===== src/rtl/vga_line_fetch_pkg.sv =====
// vga_line_fetch_pkg: shared VGA timing constants, line lengths and the
// line-fetch FSM encoding used by the framebuffer fetch path.
package vga_line_fetch_pkg;
    localparam int H640_ACTIVE   = 640;
    localparam int H640_TOTAL    = 800;
    localparam int V640_ACTIVE   = 480;
    localparam int V640_TOTAL    = 525;
    localparam int H1024_ACTIVE  = 1024;
    localparam int H1024_TOTAL   = 1344;
    localparam int V1024_ACTIVE  = 768;
    localparam int V1024_TOTAL   = 806;
    localparam int LINE_LEN_640  = 640;
    localparam int LINE_LEN_1024 = 1024;
    typedef enum logic [1:0] {
        ST_IDLE = 2'd0,
        ST_REQ  = 2'd1,
        ST_DATA = 2'd2
    } fetch_state_t;
    // line * LEN using only shifts: 640 = 512 + 128, 1024 = 1 << 10
    function automatic logic [31:0] line_offset(input logic [9:0] line, input logic mode);
        logic [31:0] l;
        l = {22'd0, line};
        return mode ? (l << 10) : (l << 9) + (l << 7);
    endfunction
endpackage


===== src/rtl/vga_line_fetch_sync2.sv =====
// sync2: two-flop synchronizer for a single level signal crossing into i_clk.
module sync2 (
    input  logic i_clk,
    input  logic i_rst_n,
    input  logic i_d,
    output logic o_q
);
    logic r_meta;
    logic r_q;
    always_ff @(posedge i_clk or negedge i_rst_n) begin
        if (!i_rst_n) begin
            r_meta <= 1'b0;
            r_q    <= 1'b0;
        end else begin
            r_meta <= i_d;
            r_q    <= r_meta;
        end
    end
    assign o_q = r_q;
endmodule


===== src/rtl/vga_line_fetch.sv =====
// vga_line_fetch: fetches one display line from the framebuffer in bursts
// and writes it into line buffer A or B on request from the display domain.
module vga_line_fetch
    import vga_line_fetch_pkg::*;
#(
    parameter int BURST_LEN = 16,
    parameter int ADDR_W    = 24
) (
    input  logic              sys_clk,
    input  logic              sys_rst_n,
    input  logic              vga_mode,
    input  logic [ADDR_W-1:0] fb_base,
    input  logic              read_buffA_req,
    input  logic              read_buffB_req,
    input  logic [9:0]        read_buff_addr,
    output logic              mem_rd_req,
    output logic [ADDR_W-1:0] mem_rd_addr,
    input  logic              mem_rd_ack,
    input  logic              mem_rd_valid,
    input  logic [15:0]       mem_rd_data,
    output logic              buffA_wr_en,
    output logic              buffB_wr_en,
    output logic [9:0]        buff_wr_addr,
    output logic [15:0]       buff_wr_data,
    output logic              busy,
    output logic              overrun
);
    localparam int BL_W = $clog2(BURST_LEN);

    fetch_state_t      r_state;
    fetch_state_t      w_state_nxt;
    logic [1:0]        r_warm;
    logic              r_prev_a;
    logic              r_prev_b;
    logic              r_sel_b;
    logic              r_long;
    logic [ADDR_W-1:0] r_base;
    logic [10:0]       r_cnt;
    logic              w_sync_a;
    logic              w_sync_b;
    logic              w_ready;
    logic              w_trig_a;
    logic              w_trig_b;
    logic              w_busy;
    logic              w_start;
    logic              w_wr;
    logic              w_burst_end;
    logic [10:0]       w_cnt_nxt;
    logic [10:0]       w_len;

    sync2 u_sync_a (.i_clk(sys_clk), .i_rst_n(sys_rst_n), .i_d(read_buffA_req), .o_q(w_sync_a));
    sync2 u_sync_b (.i_clk(sys_clk), .i_rst_n(sys_rst_n), .i_d(read_buffB_req), .o_q(w_sync_b));

    // Edge detection is held off until the synchronizers have refilled after
    // reset, so a request already high at release is not seen as a new edge.
    assign w_ready     = r_warm[1];
    assign w_trig_a    = w_ready & w_sync_a & ~r_prev_a;
    assign w_trig_b    = w_ready & w_sync_b & ~r_prev_b;
    assign w_busy      = r_state != ST_IDLE;
    assign w_start     = ~w_busy & (w_trig_a | w_trig_b);
    assign w_wr        = (r_state == ST_DATA) & mem_rd_valid;
    assign w_cnt_nxt   = r_cnt + 11'd1;
    assign w_len       = r_long ? 11'(LINE_LEN_1024) : 11'(LINE_LEN_640);
    assign w_burst_end = w_wr & (&r_cnt[BL_W-1:0]);

    always_comb begin
        w_state_nxt = r_state;
        case (r_state)
            ST_IDLE: w_state_nxt = w_start ? ST_REQ : ST_IDLE;
            ST_REQ:  w_state_nxt = mem_rd_ack ? ST_DATA : ST_REQ;
            ST_DATA: w_state_nxt = !w_burst_end ? ST_DATA : (w_cnt_nxt == w_len) ? ST_IDLE : ST_REQ;
            default: w_state_nxt = ST_IDLE;
        endcase
    end

    always_ff @(posedge sys_clk or negedge sys_rst_n) begin
        if (!sys_rst_n) r_state <= ST_IDLE;
        else            r_state <= w_state_nxt;
    end

    always_ff @(posedge sys_clk or negedge sys_rst_n) begin
        if (!sys_rst_n) begin
            r_warm   <= 2'd0;
            r_prev_a <= 1'b1;
            r_prev_b <= 1'b1;
            r_sel_b  <= 1'b0;
            r_long   <= 1'b0;
            r_base   <= '0;
            r_cnt    <= '0;
        end else begin
            if (!w_ready) r_warm <= r_warm + 2'd1;
            r_prev_a <= w_ready ? w_sync_a : 1'b1;
            r_prev_b <= w_ready ? w_sync_b : 1'b1;
            if (w_start) begin
                r_sel_b <= ~w_trig_a;
                r_long  <= vga_mode;
                r_base  <= fb_base + ADDR_W'(line_offset(read_buff_addr, vga_mode));
                r_cnt   <= '0;
            end else if (w_wr) begin
                r_cnt   <= w_cnt_nxt;
            end
        end
    end

    assign mem_rd_req   = r_state == ST_REQ;
    assign mem_rd_addr  = mem_rd_req ? r_base + ADDR_W'(r_cnt) : '0;
    assign buffA_wr_en  = w_wr & ~r_sel_b;
    assign buffB_wr_en  = w_wr & r_sel_b;
    assign buff_wr_addr = w_wr ? r_cnt[9:0] : '0;
    assign buff_wr_data = w_wr ? mem_rd_data : '0;
    assign busy         = w_busy;
    // A loses when busy; B also loses when A triggers in the same cycle
    assign overrun      = (w_trig_a & w_busy) | (w_trig_b & (w_busy | w_trig_a));
endmodule


===== config.mk =====
export PLATFORM = asap7
export DESIGN_NAME = vga_line_fetch
export DESIGN_NICKNAME = d
export VERILOG_FILES = /design/src/rtl/vga_line_fetch_pkg.sv /design/src/rtl/vga_line_fetch_sync2.sv /design/src/rtl/vga_line_fetch.sv
export SDC_FILE = /design/constraint.sdc
export NUM_CORES = 1
export LEC_CHECK = 0
export ABC_CLOCK_PERIOD_IN_PS = 1510
export BUFFER_PORTS_ARGS = -buffer_cell BUFx3_ASAP7_75t_R
export CAP_MARGIN = 20
export CORE_AREA = 0.5 0.5 14.7 9.3
export CORNER = WC
export DETAILED_ROUTE_END_ITERATION = 6
export DIE_AREA = 0 0 15.2 9.8
export PLACE_DENSITY = 0.82
export SLEW_MARGIN = 20
export SYNTH_ARGS = -nofsm -noshare
export SYNTH_HDL_FRONTEND = slang
export SYNTH_SLANG_ARGS = --single-unit
export TNS_END_PERCENT = 20

===== constraint.sdc =====
# times in ps, capacitances in fF
create_clock -name sys_clk -period 1510 [get_ports sys_clk]
set_input_delay 75.5 -clock sys_clk [delete_from_list [all_inputs] [get_ports sys_clk]]
set_output_delay 75.5 -clock sys_clk [all_outputs]
set_load 3 [all_outputs]

==> run summary, run 1 <==
The placer congestion estimate was 0.566. In this run the tool buffered the top-level ports with 111 buffer cells. TritonCTS built the clock tree. Ranked by instance count, the synthesized netlist is headed by AND2x2 (54), DFFASRHQNx1 (47), AND3x1 (40). The run gives 2.26 mm as the wire length of the first global-routing pass. Cell at the root of the clock tree: BUFx4.

Path type of the worst min-delay path: input port to register. For the worst-skew pair, the clock arrives at the later sink with an insertion delay of 83 ps. The top-level port count is 112, and the ratio of final minimum period to clock period is 90.7%. The number of standard cells in the layout, taps in and fillers out is 734. Launch point of the worst reg-to-reg path: r_state[1]$_DFF_PN0_.

Data on the critical path arrives at its endpoint at 1293 ps. In the final timing run, aggregate negative setup slack is 0 ps. After synthesis, flip-flops and latches occupy 26.4% of the total area. The most used flip-flop cell after synthesis is DFFASRHQNx1. Overall fraction of global-route tracks in use: 11.5%. The count of standard-cell rows came out at 32.

The headroom to the max-slew limit was 28.1%. STA classifies the critical path startpoint as a register. The final layout contains routed wiring with a total length of 1.40 mm. Clock-pin slew reported for the worst setup and hold paths after clock tree synthesis: 39 ps.

The H-tree depth was 2. In the final layout, the share of cells above drive strength 1 is 46.4%. The power density normalized to cell area was 2070 nW/um2. The worst register-to-register path ends at r_base[22]$_DFFE_PN0P_. The height of the chip came out at 9.80 um. The clock passes through at most 2 buffers. The synthesized design spends more area on one cell type than any other, namely DFFASRHQNx1. The tools report the critical path startpoint as r_cnt[0]$_DFFE_PN0P_. The worst path meets setup with 141 ps of slack. Counting every sink on the clock net gives 47.

At the end of the flow, the number of nets in the layout was 734. Ranked by total cell area, the synthesized netlist is headed by DFFASRHQNx1 (26%), AND2x2 (7.0%), XNOR2x2 (5.2%). The average wire length per cell after detail routing is 1.90 um, and the routed via count divided by cell count is 7.48. Detailed routing inserted a total of 5488 vias. For this block, the initial DRC count from the detailed router was 134. For the post-cts gate resize count, the log shows 0. For this design the static power due to leakage is 0.941 uW. The worst setup path is captured at a primary output. The fill cell instance count of the final layout came out at 633. Entering global routing, the biggest net connects 48 pins.

The logs give 247 ps for the post-place setup slack and 0 for the final setup violation count. In this run the biggest area consumer among cell types represents 26.4% of the synthesized area. VDD sags by at most 0.868 mV. A synthesized cell averages 0.128 um2. The run gives 67.5 um2 as the mapped cell area. The layout-stage area growth over the synthesis result came out at 19.4%. Yosys instantiated no cell more often than AND2x2. The post-synthesis register bit count is 47, and the area of the core is 122 um2. The tools report the endpoint required time on the critical path as 1435 ps.

For the pin with the worst max-slew slack, the measured transition is 230 ps. The tightest hold path in the finished design has a slack of 10.7 ps. The number of clock buffers inserted by TritonCTS is 5.

The worst setup path category is register to primary output. For the setup slack on the worst flop-to-flop path, the log shows 886 ps. The HPWL after detailed placement is 1.09 mm. In this run, distinct cell masters in the synthesized netlist total 43.

For the worst flop-to-flop path, the logic depth is 7. For this run, the detailed router's first-pass iteration total came to 4. The run gives 0 as the total count of hold-check failures in the final report. For the Yosys warning count, the log shows 1. Detailed-route DRC error count: 0. Subtracting the final worst setup slack from the clock period gives 1369 ps.

Counting flops with an async set or reset pin after synthesis yields a share of 100%. The initial standard-cell utilization of the core was 55.2%; the worst setup skew after layout was 5.09 ps. The tool flagged a number of max-cap violations equal to 0. The count of nets left with antenna violations once routing finished came out at 0. The die covers 149 um2.

The peak fanout along the critical path was 6; the upper clock frequency limit was 0.731 GHz. The run gives 0 as the max-slew violation total from the final report. For this run the aggregate overflow at the end of global routing stands at 0. The flow ran to the end, and the final reports show no timing, DRC or antenna violations. Setup repair after global routing left no endpoint under its margin.

The via count of the first global-routing pass is 4865, and the width of the chip is 15.2 um. Measured on the finished design, the core utilization comes to 65.9%. The tools report the last element of the critical path as mem_rd_addr[23]. The repair_antennas step left the layout with diodes totalling 0. The number of placed instances, taps included, is 719. After technology mapping, the gate count stands at 528.
[cells in the final DEF (no fill, tap or decap), types with 6 or more instances in the layout]
master       netlist  routed
TIEHIx1            1      47
XOR2x2            16      16
BUFx3              3     111
NAND2x1           34      34
NOR2x1            24      24
BUFx2             26       6
OR2x2             21      21
INVx1             34      34
OR3x1             29      29
XNOR2x2           22      22
OAI21x1            9       9
AO21x1            34      34
AND3x1            40      40
OR4x1              7       7
FAx1               7       7
AND2x2            54      54
DFFASRHQNx1       47      47
AO31x2             6       6
OA21x2            25      25
AOI21x1           14      14
MAJx2             24      24
AND4x1             6       6
[per-layer routing]
layer / wire, um / GRT usage, % / vias to the layer above
M6: 0 / 0 / 0
M5: 44 / 2.12 / 0
M1: - / - / 2027
M7: 0 / 0 / -
M3: 643 / 20.6 / 402
M4: 161 / 3.14 / 82
M2: 546 / 30.5 / 2977
[state kept, by name (all words and copies together), names as in the netlist]
| register | flops |
|---|---|
| u_sync_a.r_meta | 1 |
| u_sync_b.o_q | 1 |
| r_long | 1 |
| r_prev_b | 1 |
| r_sel_b | 1 |
| r_prev_a | 1 |
| r_state | 2 |
| r_base | 24 |
| u_sync_a.o_q | 1 |
| r_warm | 2 |
| r_cnt | 11 |
| u_sync_b.r_meta | 1 |
[stage by stage]
stage | total power [uW] | instance area, um2
final | 167 | 80.6
after floorplan | 128 | 69.5
after CTS | 166 | 79.7
after global placement | 147 | 78.7
after detailed placement | 149 | 78.7
after global routing | 173 | 80.6
[how the worst min path moves through the flow]
stage | from | endpoint | slack [ps] | depth (start not counted)
2_1_floorplan | sys_rst_n | r_prev_a$_DFF_PN1_ | 33 | 0
3_3_place_gp | u_sync_a.r_meta$_DFF_PN0_ | u_sync_a.o_q$_DFF_PN0_ | 69 | 1
3_5_place_dp | u_sync_a.r_meta$_DFF_PN0_ | u_sync_a.o_q$_DFF_PN0_ | 69 | 1
4_1_cts | read_buffA_req | u_sync_a.r_meta$_DFF_PN0_ | 9 | 2
5_1_grt | read_buffA_req | u_sync_a.r_meta$_DFF_PN0_ | 5 | 2
6_report | read_buffA_req | u_sync_a.r_meta$_DFF_PN0_ | 11 | 2
[area by class of cell]
| type | instances | area, um2 | area share, % |
|---|---|---|---|
| Clock buffer | 7 | 0.889 | 1.10 |
| Inverter | 35 | 1.55 | 1.92 |
| Multi-Input combinational cell | 413 | 45.5 | 56.5 |
| Sequential cell | 47 | 17.8 | 22.1 |
| Tap cell | 64 | 1.87 | 2.32 |
| Tie cell | 47 | 2.06 | 2.55 |
| Timing Repair Buffer | 121 | 10.9 | 13.5 |
[critical path, cell delays in order, from the launching register on]
cell and delay, ps:
DFFASRHQNx1 130, OR2x2 52, FAx1 52, INVx1 30, MAJx2 48, MAJx2 48, MAJx2 45, MAJx2 47
MAJx2 45, MAJx2 47, MAJx2 46, MAJx2 47, FAx1 45, NAND2x1 46, OR4x1 81, OR3x1 65
OR2x2 48, OR3x1 65, OR3x1 62, OR2x2 46, XOR2x2 50, AND2x2 29, BUFx3 31
[report_power, final]
| part | leakage, uW | switching [uW] | internal, uW | total (uW) |
|---|---|---|---|---|
| Clock | 0.0158 | 8.94 | 8.61 | 17.6 |
| Combinational | 0.816 | 46.1 | 51.8 | 98.8 |
| Sequential | 0.109 | 12.1 | 38.6 | 50.8 |
| Total | 0.941 | 67.2 | 99.0 | 167 |
[kinds of logic after synthesis]
family / after synthesis / synth area share (%)
xor+xnor: 41 / 9.81
simple gates: 224 / 30.0
other cells: 1 / 0.0648
buf+inv: 67 / 6.09
fa+ha+maj: 31 / 6.78
flops: 47 / 26.4
compound gates: 117 / 20.8
[what timing repair did]
item | 4_1_cts | 5_1_grt
endpoints found under the hold margin | 2 | 3
setup buffers | 0 | 0
hold buffers | 2 | 2
(Power assumes the default switching activity.)
==> run 2: changes to the inputs <==
- REMOVE_ABC_BUFFERS: default -> 1
==> run 2 against run 1 <==
  * Final cell count shrank 0.68%
  * Critical path depth is the same
  * Highest routed layer unchanged
  * Largest power group unchanged
  * Via count shrank 3.8%
==> run summary, run 2 (synthesis gave the netlist of run 1 again) <==
The max-slew violation total from the final report is 0, and the power share of the sequential group is 30.7%. The largest registers in the layout are r_base x24, r_cnt x11. The tools report the H-tree depth as 2. After detailed routing, the number of remaining DRC violations is 0. The overall via count from detail_route was 5277. The logs give 729 for the net count reported at finish and 1280 ps for the data arrival time of the critical path. In this run, the combinational gates consume 58.8% of the power. The total area inside the core boundary comes to 122 um2. The floorplan step defined a die boundary enclosing 149 um2.

After clock tree synthesis, the clock-pin slew on the worst setup and hold paths is 39 ps. The footprint of the flip-flops and latches came out at 17.8 um2. In this run the tightest slew margin relative to its limit is 31.1%. The worst setup path is of the register to primary output kind.

After the first detailed-routing iteration, the DRC count stood at 88. The tools report the end of the worst hold path as u_sync_b.r_meta$_DFF_PN0_. The run finished with clean final reports.

The width of the chip is 15.2 um. The tools report the final wirelength as 1.33 mm. Height of the chip: 9.80 um.

In the layout the commonest cells are BUFx3 (112), AND2x2 (54), DFFASRHQNx1 (47), TIEHIx1 (47), AND3x1 (40). TritonCTS built the clock tree. The library cell used most frequently in the layout, excluding fill and tap cells, is BUFx3. The clock reaches the later pin of the worst-skew pair after 84 ps. The total grt overflow is 0.

Cell at the root of the clock tree: BUFx4. Setup repair after global routing left no endpoint under its margin. The register with the most flip-flops in the layout has 24 of them. The share of cells above drive strength 1 is 46.0%. The peak fanout along the critical path is 6. Between clock sinks in the finished design, the worst skew comes to 6.10 ps.

In this run the critical register-to-register path is launched from r_state[1]$_DFF_PN0_. Path type of the worst min-delay path: input port to register. Traced cell by cell, the critical path runs through OR2x2 -> FAx1 -> INVx1 -> MAJx2 -> MAJx2 -> MAJx2 -> MAJx2 -> MAJx2 -> MAJx2 -> MAJx2 -> MAJx2 -> FAx1 -> NAND2x1 -> OR4x1 -> OR3x1 -> OR2x2 -> OR3x1 -> OR3x1 -> OR2x2 -> XOR2x2 -> AND2x2 -> BUFx3. After detailed routing, the average wire length per cell comes to 1.82 um.

The clock passes through at most 2 buffers. Number of nets with antenna violations after routing: 0. After floorplanning, the core was divided into 32 placement rows. The internal power of the cells totals 98.4 uW.

In this run the count of I/O pins placed on the die edge is 112. The sum of negative setup slack came out at 0 ps. Compared with the post-synthesis result, the final layout area differs by 18.2%. The filler cells instantiated in the layout total 617.

After detailed placement, the total cell area comes to 78.7 um2. The number of sinks on the clock net is 47. The routed via count divided by cell count is 7.24.

The net switching power figure was 66.3 uW. Routability-driven placement finished with a final weighted congestion of 0.568. Once the floorplan was initialized, standard cells occupied 55.2% of the core. The worst-path cell with the longest stage delay is DFFASRHQNx1. Of the total power, the clock network draws 10.5%.

For the final setup violation count, the log shows 0. The tools report the critical hold path startpoint as read_buffB_req. The number of cells on the worst reg-to-reg path is 8. The cell occurring most often along the worst timing path was MAJx2.

The first-pass iteration count of the detailed router came out at 2. The logs give 938 ps for the setup slack on the worst flop-to-flop path and 0 for the max-cap violation count. In this design, the stage delay of the slowest critical-path cell is 128 ps. The total count of hold-check failures in the final report is 0, and the overall fraction of global-route tracks in use is 10.9%. Detailed placement finished with a half-perimeter wire length of 1.05 mm. After clock tree synthesis, the setup repair step added 0 buffers. During placement, the flow inserted port buffers numbering 111.

Once layout is done, the placed cells without fillers occupy 79.8 um2. The first global-routing pass estimated 2.17 mm of wire. 0 antenna diodes ended up in the layout. The area taken by multi-input logic gates was 45.5 um2.

Derived from the worst setup path, the maximum achievable clock frequency is 0.738 GHz. Ranked by flip-flop count, first place goes to r_base. Dividing total power by cell area gives a power density of 2080 nW/um2. Buffers inserted during clock tree synthesis total 5. Hold-critical path depth: 2.

The worst-case IR drop observed on VDD is 0.771 mV. The endpoint required time on the critical path was 1435 ps. The tools report the reg-to-reg endpoint as r_base[21]$_DFFE_PN0P_. The via count of the first global-routing pass came out at 4860. Worst-margin pin slew: 221 ps.

The post-cts gate resize count is 0. The total leakage power was 0.923 uW. Capturing element type of the critical path: a primary output.

The pin count of the biggest net entering global routing was 48; the switching power share of the total was 40.0%. The post-route minimum period works out to 1355 ps. The kind of start point of the critical path is a register. The ratio of final minimum period to clock period works out to 89.8%.
-- run 2: worst max path at each step --
stage / from / end / slack (ps) / depth (start not counted)
after floorplan: r_cnt[0]$_DFFE_PN0P_ / mem_rd_addr[23] / 323 / 21
after global placement: r_cnt[0]$_DFFE_PN0P_ / mem_rd_addr[23] / 274 / 22
after detailed placement: r_cnt[0]$_DFFE_PN0P_ / mem_rd_addr[23] / 253 / 22
after CTS: r_cnt[0]$_DFFE_PN0P_ / mem_rd_addr[23] / 154 / 22
after global routing: r_cnt[0]$_DFFE_PN0P_ / mem_rd_addr[23] / 116 / 22
final: r_cnt[0]$_DFFE_PN0P_ / mem_rd_addr[23] / 155 / 22
-- run 2: metrics by stage --
stage / total power (uW) / utilization, % / hold WS (ps) / std cells / setup WS (ps)
2_1_floorplan: 124 / - / 32.7 / 542 / 323
3_3_place_gp: 147 / 64.4 / 67.9 / 720 / 274
3_5_place_dp: 149 / 64.4 / 68.6 / 720 / 253
4_1_cts: 166 / 65.3 / 10.4 / 729 / 154
5_1_grt: 171 / 65.3 / 7.71 / 729 / 116
6_report: 166 / 65.3 / 11.5 / 729 / 155
-- run 2: worst max-delay path, delay by kind of cell, from the launching register on --
family / cells / cell delay, ps
flops: 1 / 128
simple gates: 9 / 487
buf+inv: 2 / 59
fa+ha+maj: 10 / 470
xor+xnor: 1 / 50
-- run 2: routing by layer --
layer	vias up	GRT usage, %	wire length [um]
M7	-	0	0
M6	0	0	0
M5	0	1.73	26
M4	60	3.49	164
M3	370	20.4	618
M2	2830	27.6	520
M1	2017	-	-
-- run 2: cell type report --
cell class              instances  area share [%]
clock buffers                   7            1.11
inverters                      35            1.94
multi-input cells             413            57.1
flip-flops and latches         47            22.3
well taps                      64            2.34
tie cells                      47            2.58
repair buffers                116            12.6
-- run 2: power groups by stage --
stage	combinational [uW]	sequential [uW]	clock, uW
2_1_floorplan	74.4	49.7	0
3_3_place_gp	95.9	51.1	0
3_5_place_dp	97.0	51.5	0
4_1_cts	97.4	50.8	17.5
5_1_grt	101	51.6	18.3
6_report	97.4	50.9	17.5
-- run 2: repair_timing --
action | in CTS | in global routing
hold endpoints to repair | 2 | 0
setup endpoints to repair | 0 | 0
hold buffers | 2 | 0
==> run 3: changes to the inputs <==
- ABC_AREA: default -> 1
- CORE_AREA: 0.5 0.5 14.7 9.3 -> 0.5 0.5 15.3 9.6
- DIE_AREA: 0 0 15.2 9.8 -> 0 0 15.8 10.1
==> run 3 against run 2 <==
  * Die area increased by 7.1%
  * Global-route usage grew 0.59 points
  * Power is 3.9% lower
  * Clock skew is essentially flat
  * Sequential cell count did not move
  * Wire length increased by 9.2%
  * Worst hold slack lost 3.0 ps
  * Fmax is 12% higher
  * Sequential share of layout area decreased by 1.3 points
  * Combinational power fell by 2%
  * Setup slack better by 140 ps
==> run summary, run 3 <==
The top-level port count came out at 112. Max-cap violations in this run came to 0. The flow ran to the end, and the final reports show no timing, DRC or antenna violations. The run gives 0 as the number of diodes added for antenna fixing.

TritonCTS built the clock tree. In the final layout, the registers with the most flip-flops are r_base x24, r_cnt x11. Along the worst path, the maximum fanout reaches 4. In the final layout, the share of cells above drive strength 1 is 29.7%.

In the layout the commonest cells are BUFx3 (112), INVx1 (86), NOR2x1 (76), AND3x1 (58), NAND2x1 (49). The first global-routing pass estimated 2.37 mm of wire. Sequential cells burn 29.4% of the power. The tools report the insertion delay of the later-clocked pin in the worst-skew pair as 85 ps. The average footprint of a synthesized cell is 0.119 um2. The commonest cells after synthesis are INVx1 (87), NOR2x1 (76), AND3x1 (58), NAND2x1 (49), DFFASRHQNx1 (47). The most critical setup path has its startpoint at r_cnt[0]$_DFFE_PN0P_.

In the synthesized netlist the async set-or-reset flop fraction comes to 100%. The tools report the clock share of power as 10.7%. Power spread over the standard cell area amounts to 1880 nW/um2. Of the total power, combinational logic draws 59.9%. Clock-pin slew was measured on the worst setup and hold paths at 41 ps. The register name with the most flops was r_base.

In the synthesized netlist the dominant register cell turns out to be DFFASRHQNx1. The design draws 159 uW. The register with the most flip-flops in the layout has 24 of them. For the Yosys warning count, the log shows 1.

The worst setup path is captured at a primary output. Entering global routing, the biggest net connects 48 pins. Max-slew violation total from the final report: 0.

The headroom to the max-slew limit was 25.7%; the net switching power figure was 71.2 uW. In this run the critical register-to-register path is launched from r_cnt[1]$_DFFE_PN0P_. The total leakage power was 0.944 uW. Number of clock buffers inserted by TritonCTS: 5. After clock tree synthesis, the repair step resized 0 gates. Once routing completed, OpenROAD measured the worst setup slack at 296 ps.

The critical hold path startpoint is read_buffB_req. For the total count of hold-check failures in the final report, the log shows 0. STA puts the critical path data required time at 1435 ps. Net switching is 44.8% of the power. The path type of the worst min-delay path was input port to register. The part of the Yosys area used for sequential elements came out at 24.3%. Global routing consumed, over all layers together, 11.5% of the routing resources. Counting distinct cell types in the post-synthesis netlist gives 40. The final critical path takes up 80.4% of the cycle.

The worst setup path category was register to primary output. The share of the synthesized area in the top cell type is 24.3%. After routing, the total negative slack on setup checks comes to 0 ps. Cell at the root of the clock tree: BUFx4.

Setup repair after global routing left no endpoint under its margin. The via count of the first global-routing pass was 5284. The post-route minimum period works out to 1214 ps. Detailed placement finished with a half-perimeter wire length of 1.20 mm. Static timing analysis puts the maximum clock frequency at 0.824 GHz. At the pin with the least slew margin, the transition time is 238 ps.

Once the floorplan was initialized, standard cells occupied 55.7% of the core. Peak supply drop: 0.772 mV. Most used standard cell by instance count after synthesis: INVx1. The worst register-to-register path has a setup slack of 947 ps.

Measured along the y axis, the die boundary spans 10.1 um. Dividing the detail-routed wire length by the instance count gives 1.77 um. For this block, the initial DRC count from the detailed router was 117. The number of nets with antenna violations after routing came out at 0.

The tools report the maximum buffer depth of the clock tree as 2. The die covers 160 um2. Setup violations remaining at the end of the flow were counted as 0. The synthesized netlist occupies a cell area of 73.2 um2.

The routed design has 1.45 mm of wire. The post-place setup slack was 401 ps; the detailed-route DRC error count was 0. In the synthesized netlist, the number of instances is 617. STA puts the critical path data arrival time at 1138 ps. Relative to the synthesized area, the layout overhead comes to 15.8%. The placer congestion estimate is 0.589, and the count of input and output buffers is 111. Ranked by total cell area, the synthesized netlist is headed by DFFASRHQNx1 (24%), NOR2x1 (9.1%), AOI21x1 (7.0%).

After global routing the overflow that remains totals 0. The tools report the number of sinks on the clock net as 47. The internal power of the cells totals 87.0 uW. In this run, synthesis produced a sequential element count of 47.

The commonest non-fill, non-tap cell in the layout was BUFx3. Row generation in the floorplan step produced 33 rows. Of all cell types, the one taking the most synthesized area is DFFASRHQNx1.

The H-tree was split into 2 levels. The routed via count divided by cell count was 6.91. The width of the chip came out at 15.8 um. The first TritonRoute pass finished after 4 iterations. The total area inside the core boundary comes to 131 um2. Across all layers, the routed design uses 5668 vias. Net count reported at finish: 817. The clock arrives with 6.08 ps of skew. The kind of start point of the critical path was a register.
[run 3: worst max-delay path: stages, from the launching register on]
cell	delay [ps]
DFFASRHQNx1	117
OR2x2	51
FAx1	57
AO21x1	44
OA211x2	41
NOR2x1	24
NOR2x1	26
OA22x2	45
AOI211x1	32
AOI21x1	32
NAND2x1	21
AO22x1	48
FAx1	45
NAND2x1	39
OR3x1	67
OR3x1	66
NOR2x1	35
AND3x1	58
AND3x1	58
AND3x1	49
OA21x2	35
OA21x2	32
BUFx3	29
[run 3: power by group through the flow]
| stage | sequential [uW] | combinational (uW) | clock [uW] |
|---|---|---|---|
| floorplan | 46.2 | 73.1 | 0 |
| global placement | 47.2 | 93.5 | 0 |
| detailed placement | 47.4 | 95.1 | 0 |
| CTS | 46.7 | 95.5 | 17.3 |
| global route | 47.5 | 100 | 18.2 |
| finish | 46.7 | 95.4 | 17.1 |
[run 3: path summary, 6_finish.rpt]
path | cells past startpoint | end
max | 22 | mem_rd_addr[23]
min | 2 | u_sync_b.r_meta$_DFF_PN0_
max reg2reg | 10 | r_state[0]$_DFF_PN0_
min reg2reg | 1 | u_sync_b.o_q$_DFF_PN0_
max in group asynchronous | 1 | r_prev_b$_DFF_PN1_
min in group asynchronous | 1 | r_base[19]$_DFFE_PN0P_
[run 3: area by class of cell]
| cell class | instances | area [um2] |
|---|---|---|
| multi-input cells | 441 | 47.7 |
| fillers | 707 | 46.5 |
| flip-flops and latches | 47 | 17.8 |
| repair buffers | 115 | 10.0 |
| inverters | 96 | 4.37 |
| tie cells | 47 | 2.06 |
| well taps | 66 | 1.92 |
| clock buffers | 6 | 0.714 |
| clock inverters | 2 | 0.175 |
[run 3: cell families (layout without fill, tap and decap cells)]
group	after synthesis	count (layout)	share of synthesized area (%)
flops	47	47	24.3
xor+xnor	40	40	8.80
simple gates	243	243	31.6
buf+inv	128	219	10.4
fa+ha+maj	8	8	2.13
compound gates	150	150	22.7
other cells	1	47	0.0597
[run 3: metrics by stage]
stage	instances	util (%)	instance area (um2)	hold WS [ps]
2_1_floorplan	631	-	72.0	32.7
5_1_grt	820	64.6	84.8	5.06
3_5_place_dp	810	63.8	83.8	69.5
3_3_place_gp	810	63.8	83.8	68.5
4_1_cts	820	64.6	84.8	7.82
6_report	820	64.6	84.8	8.47
[run 3: what timing repair did]
action / in CTS / in global routing
setup buffers: 0 / 0
hold buffers: 2 / 0
hold endpoints to repair: 2 / 0
[run 3: metal layers]
metal,global-route usage (%),wire length (um)
M6,0,0
M4,3.57,191
M5,1.18,25
M7,0,0
M3,22.3,683
M2,28.6,551
